**config.mk**
```make
export PLATFORM = asap7
export DESIGN_NAME = otter_pipe_stage
export DESIGN_NICKNAME = d
export VERILOG_FILES = /design/src/rtl/otter_pipe_stage.sv
export SDC_FILE = /design/constraint.sdc
export NUM_CORES = 1
export LEC_CHECK = 0
export BUFFER_PORTS_ARGS = -buffer_cell BUFx2_ASAP7_75t_R
export CORE_MARGIN = 1
export CORE_UTILIZATION = 49
export CORNER = BC
export CTS_CLUSTER_SIZE = 25
export DETAILED_ROUTE_END_ITERATION = 10
export GPL_TIMING_DRIVEN = 0
export HOLD_SLACK_MARGIN = 15.0
export PLACE_DENSITY = 0.88
export SYNTH_ARGS = -nofsm -noshare
export SYNTH_HDL_FRONTEND = slang
export SYNTH_SLANG_ARGS = --single-unit
```
**constraint.sdc**
```tcl
# times in ps, capacitances in fF
create_clock -name CLK -period 160 [get_ports CLK]
set_input_delay 16 -clock CLK [delete_from_list [all_inputs] [get_ports CLK]]
set_output_delay 16 -clock CLK [all_outputs]
set_load 5 [all_outputs]
```
**src/rtl/otter_pipe_stage.sv**
```systemverilog
// otter_pipe_stage: generic valid/ready inter-stage register with a 2-entry skid buffer.
// Define OTTER_PIPE_PERF_EN to build the stall/bubble performance counters.
module otter_pipe_stage #(
    parameter int               WIDTH        = 32,
    parameter logic [WIDTH-1:0] BUBBLE_VALUE = '0,
    parameter int               CNT_W        = 16
) (
    input  logic             CLK,
    input  logic             RST,
    input  logic             FLUSH,
    input  logic             STALL,
    input  logic             IN_VALID,
    output logic             IN_READY,
    input  logic [WIDTH-1:0] IN_DATA,
    output logic             OUT_VALID,
    input  logic             OUT_READY,
    output logic [WIDTH-1:0] OUT_DATA,
    output logic [1:0]       OCCUPANCY,
    input  logic             PERF_CLR,
    output logic [CNT_W-1:0] PERF_STALL_CNT,
    output logic [CNT_W-1:0] PERF_BUBBLE_CNT
);
    typedef enum logic [1:0] {EMPTY = 2'd0, ONE = 2'd1, FULL = 2'd2} state_t;

    state_t           state_q, state_d;
    logic [WIDTH-1:0] m_q, m_d, s_q, s_d;
    logic             accept, emit;

    // Handshake terms depend only on state and hazard inputs, never on OUT_READY.
    always_comb begin
        IN_READY  = RST & (state_q != FULL) & ~STALL & ~FLUSH;
        OUT_VALID = RST & (state_q != EMPTY) & ~STALL & ~FLUSH;
        OUT_DATA  = OUT_VALID ? m_q : BUBBLE_VALUE;
        OCCUPANCY = RST ? state_q : 2'd0;
        accept    = IN_VALID & IN_READY;
        emit      = OUT_VALID & OUT_READY;
        state_d   = state_q;
        m_d       = m_q;
        s_d       = s_q;
        if (FLUSH) begin
            state_d = EMPTY;
        end else begin
            case (state_q)
                EMPTY: if (accept) begin
                    state_d = ONE;
                    m_d     = IN_DATA;
                end
                ONE: if (accept && emit) begin
                    m_d = IN_DATA;
                end else if (accept) begin
                    state_d = FULL;
                    s_d     = IN_DATA;
                end else if (emit) begin
                    state_d = EMPTY;
                end
                FULL: if (emit) begin
                    state_d = ONE;
                    m_d     = s_q;
                end
                default: state_d = EMPTY;
            endcase
        end
    end

    always_ff @(posedge CLK) begin
        if (!RST) begin
            state_q <= EMPTY;
            m_q     <= BUBBLE_VALUE;
            s_q     <= BUBBLE_VALUE;
        end else begin
            state_q <= state_d;
            m_q     <= m_d;
            s_q     <= s_d;
        end
    end

`ifdef OTTER_PIPE_PERF_EN
    logic [CNT_W-1:0] stall_cnt_q, stall_cnt_d, bubble_cnt_q, bubble_cnt_d;

    // Saturating counters; clear wins over increment.
    always_comb begin
        stall_cnt_d  = PERF_CLR ? '0 : stall_cnt_q + CNT_W'(STALL & ~&stall_cnt_q);
        bubble_cnt_d = PERF_CLR ? '0 : bubble_cnt_q + CNT_W'(OUT_READY & ~OUT_VALID & ~&bubble_cnt_q);
    end

    always_ff @(posedge CLK) begin
        if (!RST) begin
            stall_cnt_q  <= '0;
            bubble_cnt_q <= '0;
        end else begin
            stall_cnt_q  <= stall_cnt_d;
            bubble_cnt_q <= bubble_cnt_d;
        end
    end

    assign PERF_STALL_CNT  = stall_cnt_q;
    assign PERF_BUBBLE_CNT = bubble_cnt_q;
`else
    logic perf_clr_unused;
    assign perf_clr_unused = PERF_CLR;
    assign PERF_STALL_CNT  = '0;
    assign PERF_BUBBLE_CNT = '0;
`endif
endmodule

```
==> results.md, run 1 <==
| Item | Reported |
|---|---|
| Total number of nets in the final design | 701 |
| Number of DRC violations after detailed-routing iteration 0 | 127 |
| Final slew viol count | 0 |
| Clock tree from TritonCTS | done |
| Source of the worst register-to-register timing path | state_q[0] |
| Setup violations, final | 101 |
| Slew @ Worst Pin | 40.63 ps |
| Worst IR drop on VDD | 0.005981 V |
| Count of unresolved DRC violations after routing | 0 |
| Total negative setup slack | -3559 ps |
| Final Cell Area | 76.15 um^2 |
| Clock buffer count from CTS | 9 |
| Sum of routed wire segments on M2 | 457 um |
| Max stage delay cell, worst path | DFFHQNx1_ASAP7_75t_R |
| Max H-tree Level | 3 |
| GRT overflow | 0 |
| Cell accounting for the most synthesized area | DFFHQNx1_ASAP7_75t_R |
| Wire length on M3 | 756 um |
| Area of all sequential standard cells | 19.25 um^2 |
| Post-DRT Antenna Nets | 0 |
| Detailed-route via count | 4951 |
| All-Layer GR Usage | 11.59% |
| Cell area reported after detailed placement | 61.08 um^2 |
| Depth of the most critical reg-to-reg path | 8 |
| Setup Skew | 2.989 ps |
| Path class of the lowest-slack min-delay path | input pin to register |
| CP Data Arrival Time | 240 ps |
| Mapped Area | 52.07 um^2 |
| Warning count from the yosys run | 1 |
| Violations in the final reports | setup timing |
| Top cell type's share of synthesized area | 36.96% |
| Power per cell area | 16930 mW/mm^2 |
| Crit Path Category | register to register |
| Detailed-routed wire length on M4 | 193 um |
| Count of maximum capacitance violations | 0 |
| Slack of the critical path | -40.39 ps |
| #FFs+latches synth | 66 |
| DIE AREA | 151.5 um^2 |
| Uppermost routed layer | M5 |
| Highest attainable clock frequency | 4990 MHz |
| Routed via count divided by cell count | 6.682 |
| Post-detailed-route wirelength per cell | 2.020 um |
| Synthesized netlist cell count | 423 |
| Portion of total power attributed to combinational logic | 16.5% |
| Post-synth cell types | 24 |
| Highest cell delay on the worst timing path | 46 ps |
| Sinks on Clock Net | 66 |
| Min Clock Period, post-route | 200.4 ps |
| Die Width | 12.31 um |
| Kind of capture point of the worst setup path | register |
| Clock root buffer master | BUFx2_ASAP7_75t_R |
| Number of global-route vias before repair | 4756 |
| Number of input and output port buffers inserted | 73 |
| Worst hold-check slack | 24.04 ps |
| Static leakage power | 58.18 nW |
| Sequential-to-total area share from yosys stat | 36.96% |
| Clock network latency to the later pin of the worst-skew pair | 47 ps |
| Fraction of power consumed by the clock network | 34.4% |
| Area occupied by multi-input gates | 26.17 um^2 |
| Wire length of the first global-routing pass | 2229 um |
| Cells along the critical path | BUFx3 > INVx3 > NAND2x1 > OR4x1 > BUFx6f > BUFx12f > NAND2x2 > OA211x2 |
| Mean instance size in the synthesized netlist | 0.1231 um^2 |
| Post-CTS clock slew at the launch and capture registers of the worst setup and hold paths | 25 ps |
| Endpoint of the most critical register-to-register path | s_q[17] |
| Internal | 0.0009593 W |
| Max clock buf depth | 2 |
| IO Pins | 107 |
| Floorplan row count | 37 |
| Startpoint types | register |
| Final-layout fill cell count | 404 |
| Largest fanout on the critical path | 5 |
| Unrepaired setup endpoints after global routing | true |
| Dpl ws | -30.42 ps |
| Die extent in y | 12.31 um |
| Detailed Route WL | 1497 um |
| Routability cong. | 0.5235 |
| Cell count of the worst hold path | 5 |
| Switching part of the total power | 25.60% |
| HPWL after DPL | 822 um |
| Hold Path Sink | s_q[0] |
| Area added between synthesis and finish | 46.26% |
| Power spent charging and discharging nets | 0.0003302 W |
| Initial Util | 50.80% |
| Worst max-slew margin expressed relative to the limit | 87.30% |
| Floorplan Core Area | 102.5 um^2 |
| Sequential fraction of design power | 49.1% |
| Main area contributors after synthesis | DFFHQNx1_ASAP7_75t_R (37%), OA211x2_ASAP7_75t_R (14%), NAND2x1_ASAP7_75t_R (11%) |
| Worst R2R Setup Slack | -40 ps |
| Outcome | complete, but fails checks |
| Fraction of layout cells with a size suffix above 1 | 61.17% |
| Final-report hold violation count | 0 |
| Final period utilization | 125.2% |
| Antenna cell count | 0 |
| Data required time of the worst path | 199 ps |
| Router iterations before antenna repair | 3 |
| Pin count of the biggest net entering global routing | 11 |
| Worst Hold Launch | IN_DATA[0] |
-- synth_stat cells (all sizes together) --
cell type,number
AND5,1
OR3,3
OA211,64
AND4,33
NAND2,68
NAND3,1
AOI21,2
BUF,71
NOR2,34
INV,39
AND2,4
DFFHQN,66
OR4,2
TIELO,1
AO21,33
AND3,1
-- layout make-up --
class	instances	area share, %
multi-input combinational	246	34.37
sequential	66	25.27
timing repair buffer	199	21.83
buffer	69	9.439
tap	74	2.834
inverter	39	2.298
clock buffer	16	2.125
tie	32	1.838
-- timing repair --
item / in CTS / in global routing
pin swaps: 5 / 6
setup endpoints to repair: 102 / 102
resized for setup: 88 / 30
setup buffers: 12 / 7
hold buffers: 99 / 0
hold endpoints to repair: 66 / 0
gates cloned: 7 / 1
-- state kept, by name, indices dropped and copies added (netlist names) --
name and flops:
s_q 32, state_q 2, m_q 32
-- cell usage in the layout, fill, tap and decap left out --
cell type | synthesis | routed
BUFx3_ASAP7_75t_R | 5 | 50
AND2x4_ASAP7_75t_R | 1 | 3
AND3x1_ASAP7_75t_R | 1 | 1
AO21x1_ASAP7_75t_R | 2 | 2
INVx3_ASAP7_75t_R | 0 | 1
NAND2x2_ASAP7_75t_R | 1 | 15
OA211x2_ASAP7_75t_R | 64 | 64
BUFx12f_ASAP7_75t_R | 0 | 8
DFFHQNx1_ASAP7_75t_R | 66 | 66
OR4x1_ASAP7_75t_R | 1 | 1
BUFx4f_ASAP7_75t_R | 3 | 6
OR3x1_ASAP7_75t_R | 3 | 3
INVx1_ASAP7_75t_R | 38 | 37
BUFx2_ASAP7_75t_R | 53 | 192
AND4x1_ASAP7_75t_R | 33 | 33
TIELOx1_ASAP7_75t_R | 1 | 32
OR4x2_ASAP7_75t_R | 1 | 1
AND2x2_ASAP7_75t_R | 3 | 1
NAND3x2_ASAP7_75t_R | 1 | 1
NOR2x2_ASAP7_75t_R | 0 | 5
NAND2x1_ASAP7_75t_R | 67 | 53
AO21x2_ASAP7_75t_R | 31 | 31
AOI21x1_ASAP7_75t_R | 2 | 2
AND5x2_ASAP7_75t_R | 1 | 1
NOR2x1_ASAP7_75t_R | 34 | 29
BUFx6f_ASAP7_75t_R | 10 | 26
BUFx12_ASAP7_75t_R | 0 | 2
INVx2_ASAP7_75t_R | 1 | 1
-- metrics by stage --
| step | utilization (%) | cells | power [W] |
|---|---|---|---|
| after floorplan | - | 454 | 0.0007703 |
| after global placement | 59.59 | 601 | 0.0008034 |
| after detailed placement | 59.59 | 601 | 0.0008044 |
| after CTS | 72.09 | 735 | 0.001273 |
| after global routing | 74.30 | 741 | 0.001313 |
| final | 74.30 | 741 | 0.001289 |
-- how the worst max path moves through the flow --
stage | from | end | slack, ps | depth (start not counted)
after detailed placement | state_q[1] | m_q[21] | -30 | 7
final | state_q[0] | s_q[17] | -40 | 8
after floorplan | state_q[1] | m_q[0] | -21 | 7
after global placement | state_q[1] | m_q[21] | -30 | 7
after global routing | state_q[0] | s_q[17] | -45 | 8
after CTS | state_q[1] | OUT_DATA[2] | -36 | 6
-- power groups by stage --
stage	Sequential, W	Combinational, W	Clock [W]
6_report	0.000633	0.000213	0.000443
5_1_grt	0.000634	0.000220	0.000460
4_1_cts	0.000633	0.000203	0.000437
3_5_place_dp	0.000658	0.000146	0
3_3_place_gp	0.000658	0.000145	0
2_1_floorplan	0.000658	0.000113	0
-- metal layers --
layer | track usage, % | vias to the layer above
M7 | 0 | -
M6 | 0 | 0
M5 | 6.295 | 0
M4 | 2.925 | 81
M3 | 25.11 | 471
M2 | 22.07 | 2552
M1 | - | 1847
-- kinds of logic after synthesis --
| kind of cell | after synthesis | synth area share (%) |
|---|---|---|
| flops | 66 | 36.96 |
| other cells | 1 | 0.08401 |
| compound gates | 99 | 21.20 |
| buf+inv | 110 | 15.04 |
| simple gates | 147 | 26.72 |
-- worst max-delay path: cells and delay by family, from the launching register on --
kind | cells | cell delay (ps)
and+or+nand+nor | 3 | 53
DFF | 1 | 46
AOI/OAI and AO/OA | 1 | 21
buffers and inverters | 4 | 68
Power figures use the tool's default switching activity.
==> run 2: changes to the inputs <==
--- a/config.mk
+++ b/config.mk
@@ -8,11 +8,12 @@
 export BUFFER_PORTS_ARGS = -buffer_cell BUFx2_ASAP7_75t_R
 export CORE_MARGIN = 1
-export CORE_UTILIZATION = 49
+export CORE_UTILIZATION = 50
 export CORNER = BC
+export CTS_BUF_LIST = BUFx4_ASAP7_75t_R
 export CTS_CLUSTER_SIZE = 25
 export DETAILED_ROUTE_END_ITERATION = 10
 export GPL_TIMING_DRIVEN = 0
 export HOLD_SLACK_MARGIN = 15.0
-export PLACE_DENSITY = 0.88
+export PLACE_DENSITY = 0.9
 export SYNTH_ARGS = -nofsm -noshare
 export SYNTH_HDL_FRONTEND = slang
==> constraint.sdc (replaced) <==
# times in ps, capacitances in fF
create_clock -name CLK -period 160 [get_ports CLK]
set_input_delay 40 -clock CLK [delete_from_list [all_inputs] [get_ports CLK]]
set_output_delay 40 -clock CLK [all_outputs]
set_load 5 [all_outputs]
==> run 2 against run 1 <==
Largest cell class unchanged. Critical path type is now register to output port. Via count fell by 8.0%. Clock skew is 0.35 ps higher. Power down 2.8%. Cell count down 8.1%. Hold slack got worse by 2.4 ps. Count of clock-buffer cells in the layout is 6 lower. First-iteration DRC count fell by 2.4%. Routed wire length fell by 7.2%. The run still ends with setup timing unresolved. Fmax down 12%.
==> results.md, run 2 (synthesis gave the netlist of run 1 again) <==
| Item | Reported | Change |
|---|---|---|
| Detailed-route via count | 4557 | -8.0% |
| HPWL after DPL | 846.3 um | +3.0% |
| Outcome | complete, but fails checks |  |
| Router iterations before antenna repair | 3 | unchanged |
| Worst IR drop on VDD | 0.007180 V | +20% |
| Sinks on Clock Net | 66 | unchanged |
| Count of unresolved DRC violations after routing | 0 | unchanged |
| Setup Skew | 3.339 ps | +0.3503 ps |
| Worst Hold Launch | FLUSH |  |
| Min Clock Period, post-route | 227.4 ps | +27.02 ps |
| Startpoint types | register |  |
| Number of global-route vias before repair | 4354 | -8.5% |
| Floorplan row count | 37 | unchanged |
| Total number of nets in the final design | 641 | -8.6% |
| Final slew viol count | 0 | unchanged |
| Count of maximum capacitance violations | 0 | unchanged |
| Largest fanout on the critical path | 8 | +3 |
| Final Cell Area | 76.78 um^2 | +0.82% |
| GRT overflow | 0 | unchanged |
| Violations in the final reports | setup timing |  |
| Floorplan Core Area | 101.4 um^2 | -1.1% |
| Clock network latency to the later pin of the worst-skew pair | 48 ps | about the same |
| Kind of capture point of the worst setup path | output port |  |
| Cell count of the worst hold path | 4 | -1 |
| Number of DRC violations after detailed-routing iteration 0 | 124 | -2.4% |
| Routed via count divided by cell count | 6.692 | +0.15% |
| Dpl ws | -62.77 ps | -32.35 ps |
| Final period utilization | 142.1% | +17 points |
| Worst max-slew margin expressed relative to the limit | 87.03% | -0.27 points |
| Wire length of the first global-routing pass | 2042 um | -8.4% |
| Clock root buffer master | BUFx4_ASAP7_75t_R |  |
| Slew @ Worst Pin | 41.50 ps | +0.8654 ps |
| Number of input and output port buffers inserted | 73 | unchanged |
| Source of the worst register-to-register timing path | state_q[1] |  |
| Routability cong. | 0.5395 | +3.1% |
| Data required time of the worst path | 120 ps | -79 ps |
| Clock buffer count from CTS | 9 | unchanged |
| Die extent in y | 12.20 um | -0.84% |
| Post-DRT Antenna Nets | 0 | unchanged |
| IO Pins | 107 | unchanged |
| Most frequent cells in the layout | BUFx2_ASAP7_75t_R (113), DFFHQNx1_ASAP7_75t_R (66), OA211x2_ASAP7_75t_R (64), BUFx6f_ASAP7_75t_R (61), NAND2x1_ASAP7_75t_R (53) |  |
| Commonest non-fill, non-tap cell in the layout | BUFx2_ASAP7_75t_R |  |
| Path class of the lowest-slack min-delay path | input pin to register |  |
| Post-detailed-route wirelength per cell | 2.040 um | +0.96% |
| Cell area reported after detailed placement | 64.72 um^2 | +6.0% |
| Power per cell area | 16320 mW/mm^2 | -3.6% |
| Final design utilization | 75.70% | +1.4 points |
| Hold Path Sink | state_q[1] |  |
| Die Width | 12.20 um | -0.84% |
| Detailed Route WL | 1389 um | -7.2% |
| Area added between synthesis and finish | 47.47% |  |
| Endpoint of the most critical register-to-register path | m_q[19] |  |
| DIE AREA | 148.9 um^2 | -1.7% |
| Initial Util | 51.34% | +0.54 points |
| Clock tree from TritonCTS | done |  |
| Depth of the most critical reg-to-reg path | 9 | +1 |
| Final-report hold violation count | 0 | unchanged |
| Highest attainable clock frequency | 4397 MHz | -12% |
| Final Power | 0.001253 W | -2.8% |
| Static leakage power | 63.70 nW | +9.5% |
| Max H-tree Level | 3 | unchanged |
| Setup violations, final | 102 | +0.99% |
| Final-layout fill cell count | 416 | +3.0% |
| Unrepaired setup endpoints after global routing | true |  |
| Crit Path Category | register to output port |  |
| Pin count of the biggest net entering global routing | 13 | +2 |
| Fraction of layout cells with a size suffix above 1 | 61.78% | +0.61 points |
| Largest registers ranked by flip-flop count | m_q: 32 flops, s_q: 32 flops, state_q: 2 flops |  |
| CP Data Arrival Time | 187 ps | -52 ps |
| Worst R2R Setup Slack | -44 ps | -4 ps |
| Slack of the critical path | -67.41 ps | -27.02 ps |
| Post-CTS clock slew at the launch and capture registers of the worst setup and hold paths | 20 ps | -5 ps |
| Max clock buf depth | 2 | unchanged |
| Antenna cell count | 0 | unchanged |
| All-Layer GR Usage | 10.56% | -1.0 points |
run 2: timing repair:
action,4_1_cts,5_1_grt
gates cloned,9,6
hold endpoints to repair,30,2
gates resized for setup,147,30
endpoints found under the setup margin,102,102
pin swaps,4,23
hold buffers,30,2
setup buffers,12,5
run 2: per-stage QoR:
step	hold slack [ps]	setup TNS, ps	cells
floorplan	51.08	-1789	454
global placement	56.79	-5141	601
detailed placement	57.50	-5238	601
CTS	15.13	-4164	668
global route	21.87	-5361	681
finish	21.66	-4715	681
run 2: cell type report:
type | instances | area (um^2) | area share, %
Buffer | 71 | 8.106 | 10.56
Clock buffer | 10 | 1.021 | 1.329
Clock inverter | 6 | 0.5103 | 0.6646
Inverter | 39 | 1.910 | 2.488
Multi-Input combinational cell | 246 | 27.69 | 36.06
Sequential cell | 66 | 19.25 | 25.07
Tap cell | 74 | 2.158 | 2.810
Tie cell | 32 | 1.400 | 1.823
Timing Repair Buffer | 137 | 14.74 | 19.20
run 2: worst max-delay path, cell delays in order, from the launching register on:
cell and delay (ps):
DFFHQNx1_ASAP7_75t_R 40, BUFx6f_ASAP7_75t_R 16, AO21x1_ASAP7_75t_R 16, BUFx6f_ASAP7_75t_R 19, BUFx12f_ASAP7_75t_R 19, NOR2x2_ASAP7_75t_R 8
BUFx6f_ASAP7_75t_R 14
run 2: how the worst max path moves through the flow:
stage,cells after the start,end,start
finish,6,OUT_DATA[18],state_q[1]
global route,6,OUT_DATA[20],state_q[1]
CTS,6,OUT_DATA[4],state_q[1]
detailed placement,8,OUT_DATA[26],RST
global placement,8,OUT_DATA[26],RST
floorplan,7,m_q[0],state_q[1]
run 2: routing by layer:
metal	routed length (um)	global-route usage, %	vias up	part of all wire [%]
M1	-	-	1727	-
M2	466	22.25	2375	34
M3	689	22.32	379	50
M4	173	3.208	76	12
M5	60	3.538	0	4.3
M6	0	0	0	0
M7	0	0	-	0
run 2: power breakdown:
part,switching [W],internal [W]
clock network,0.000262,0.000173
logic,0.0000917,0.0000900
registers,0.00000747,0.000629
total,0.000361,0.000891
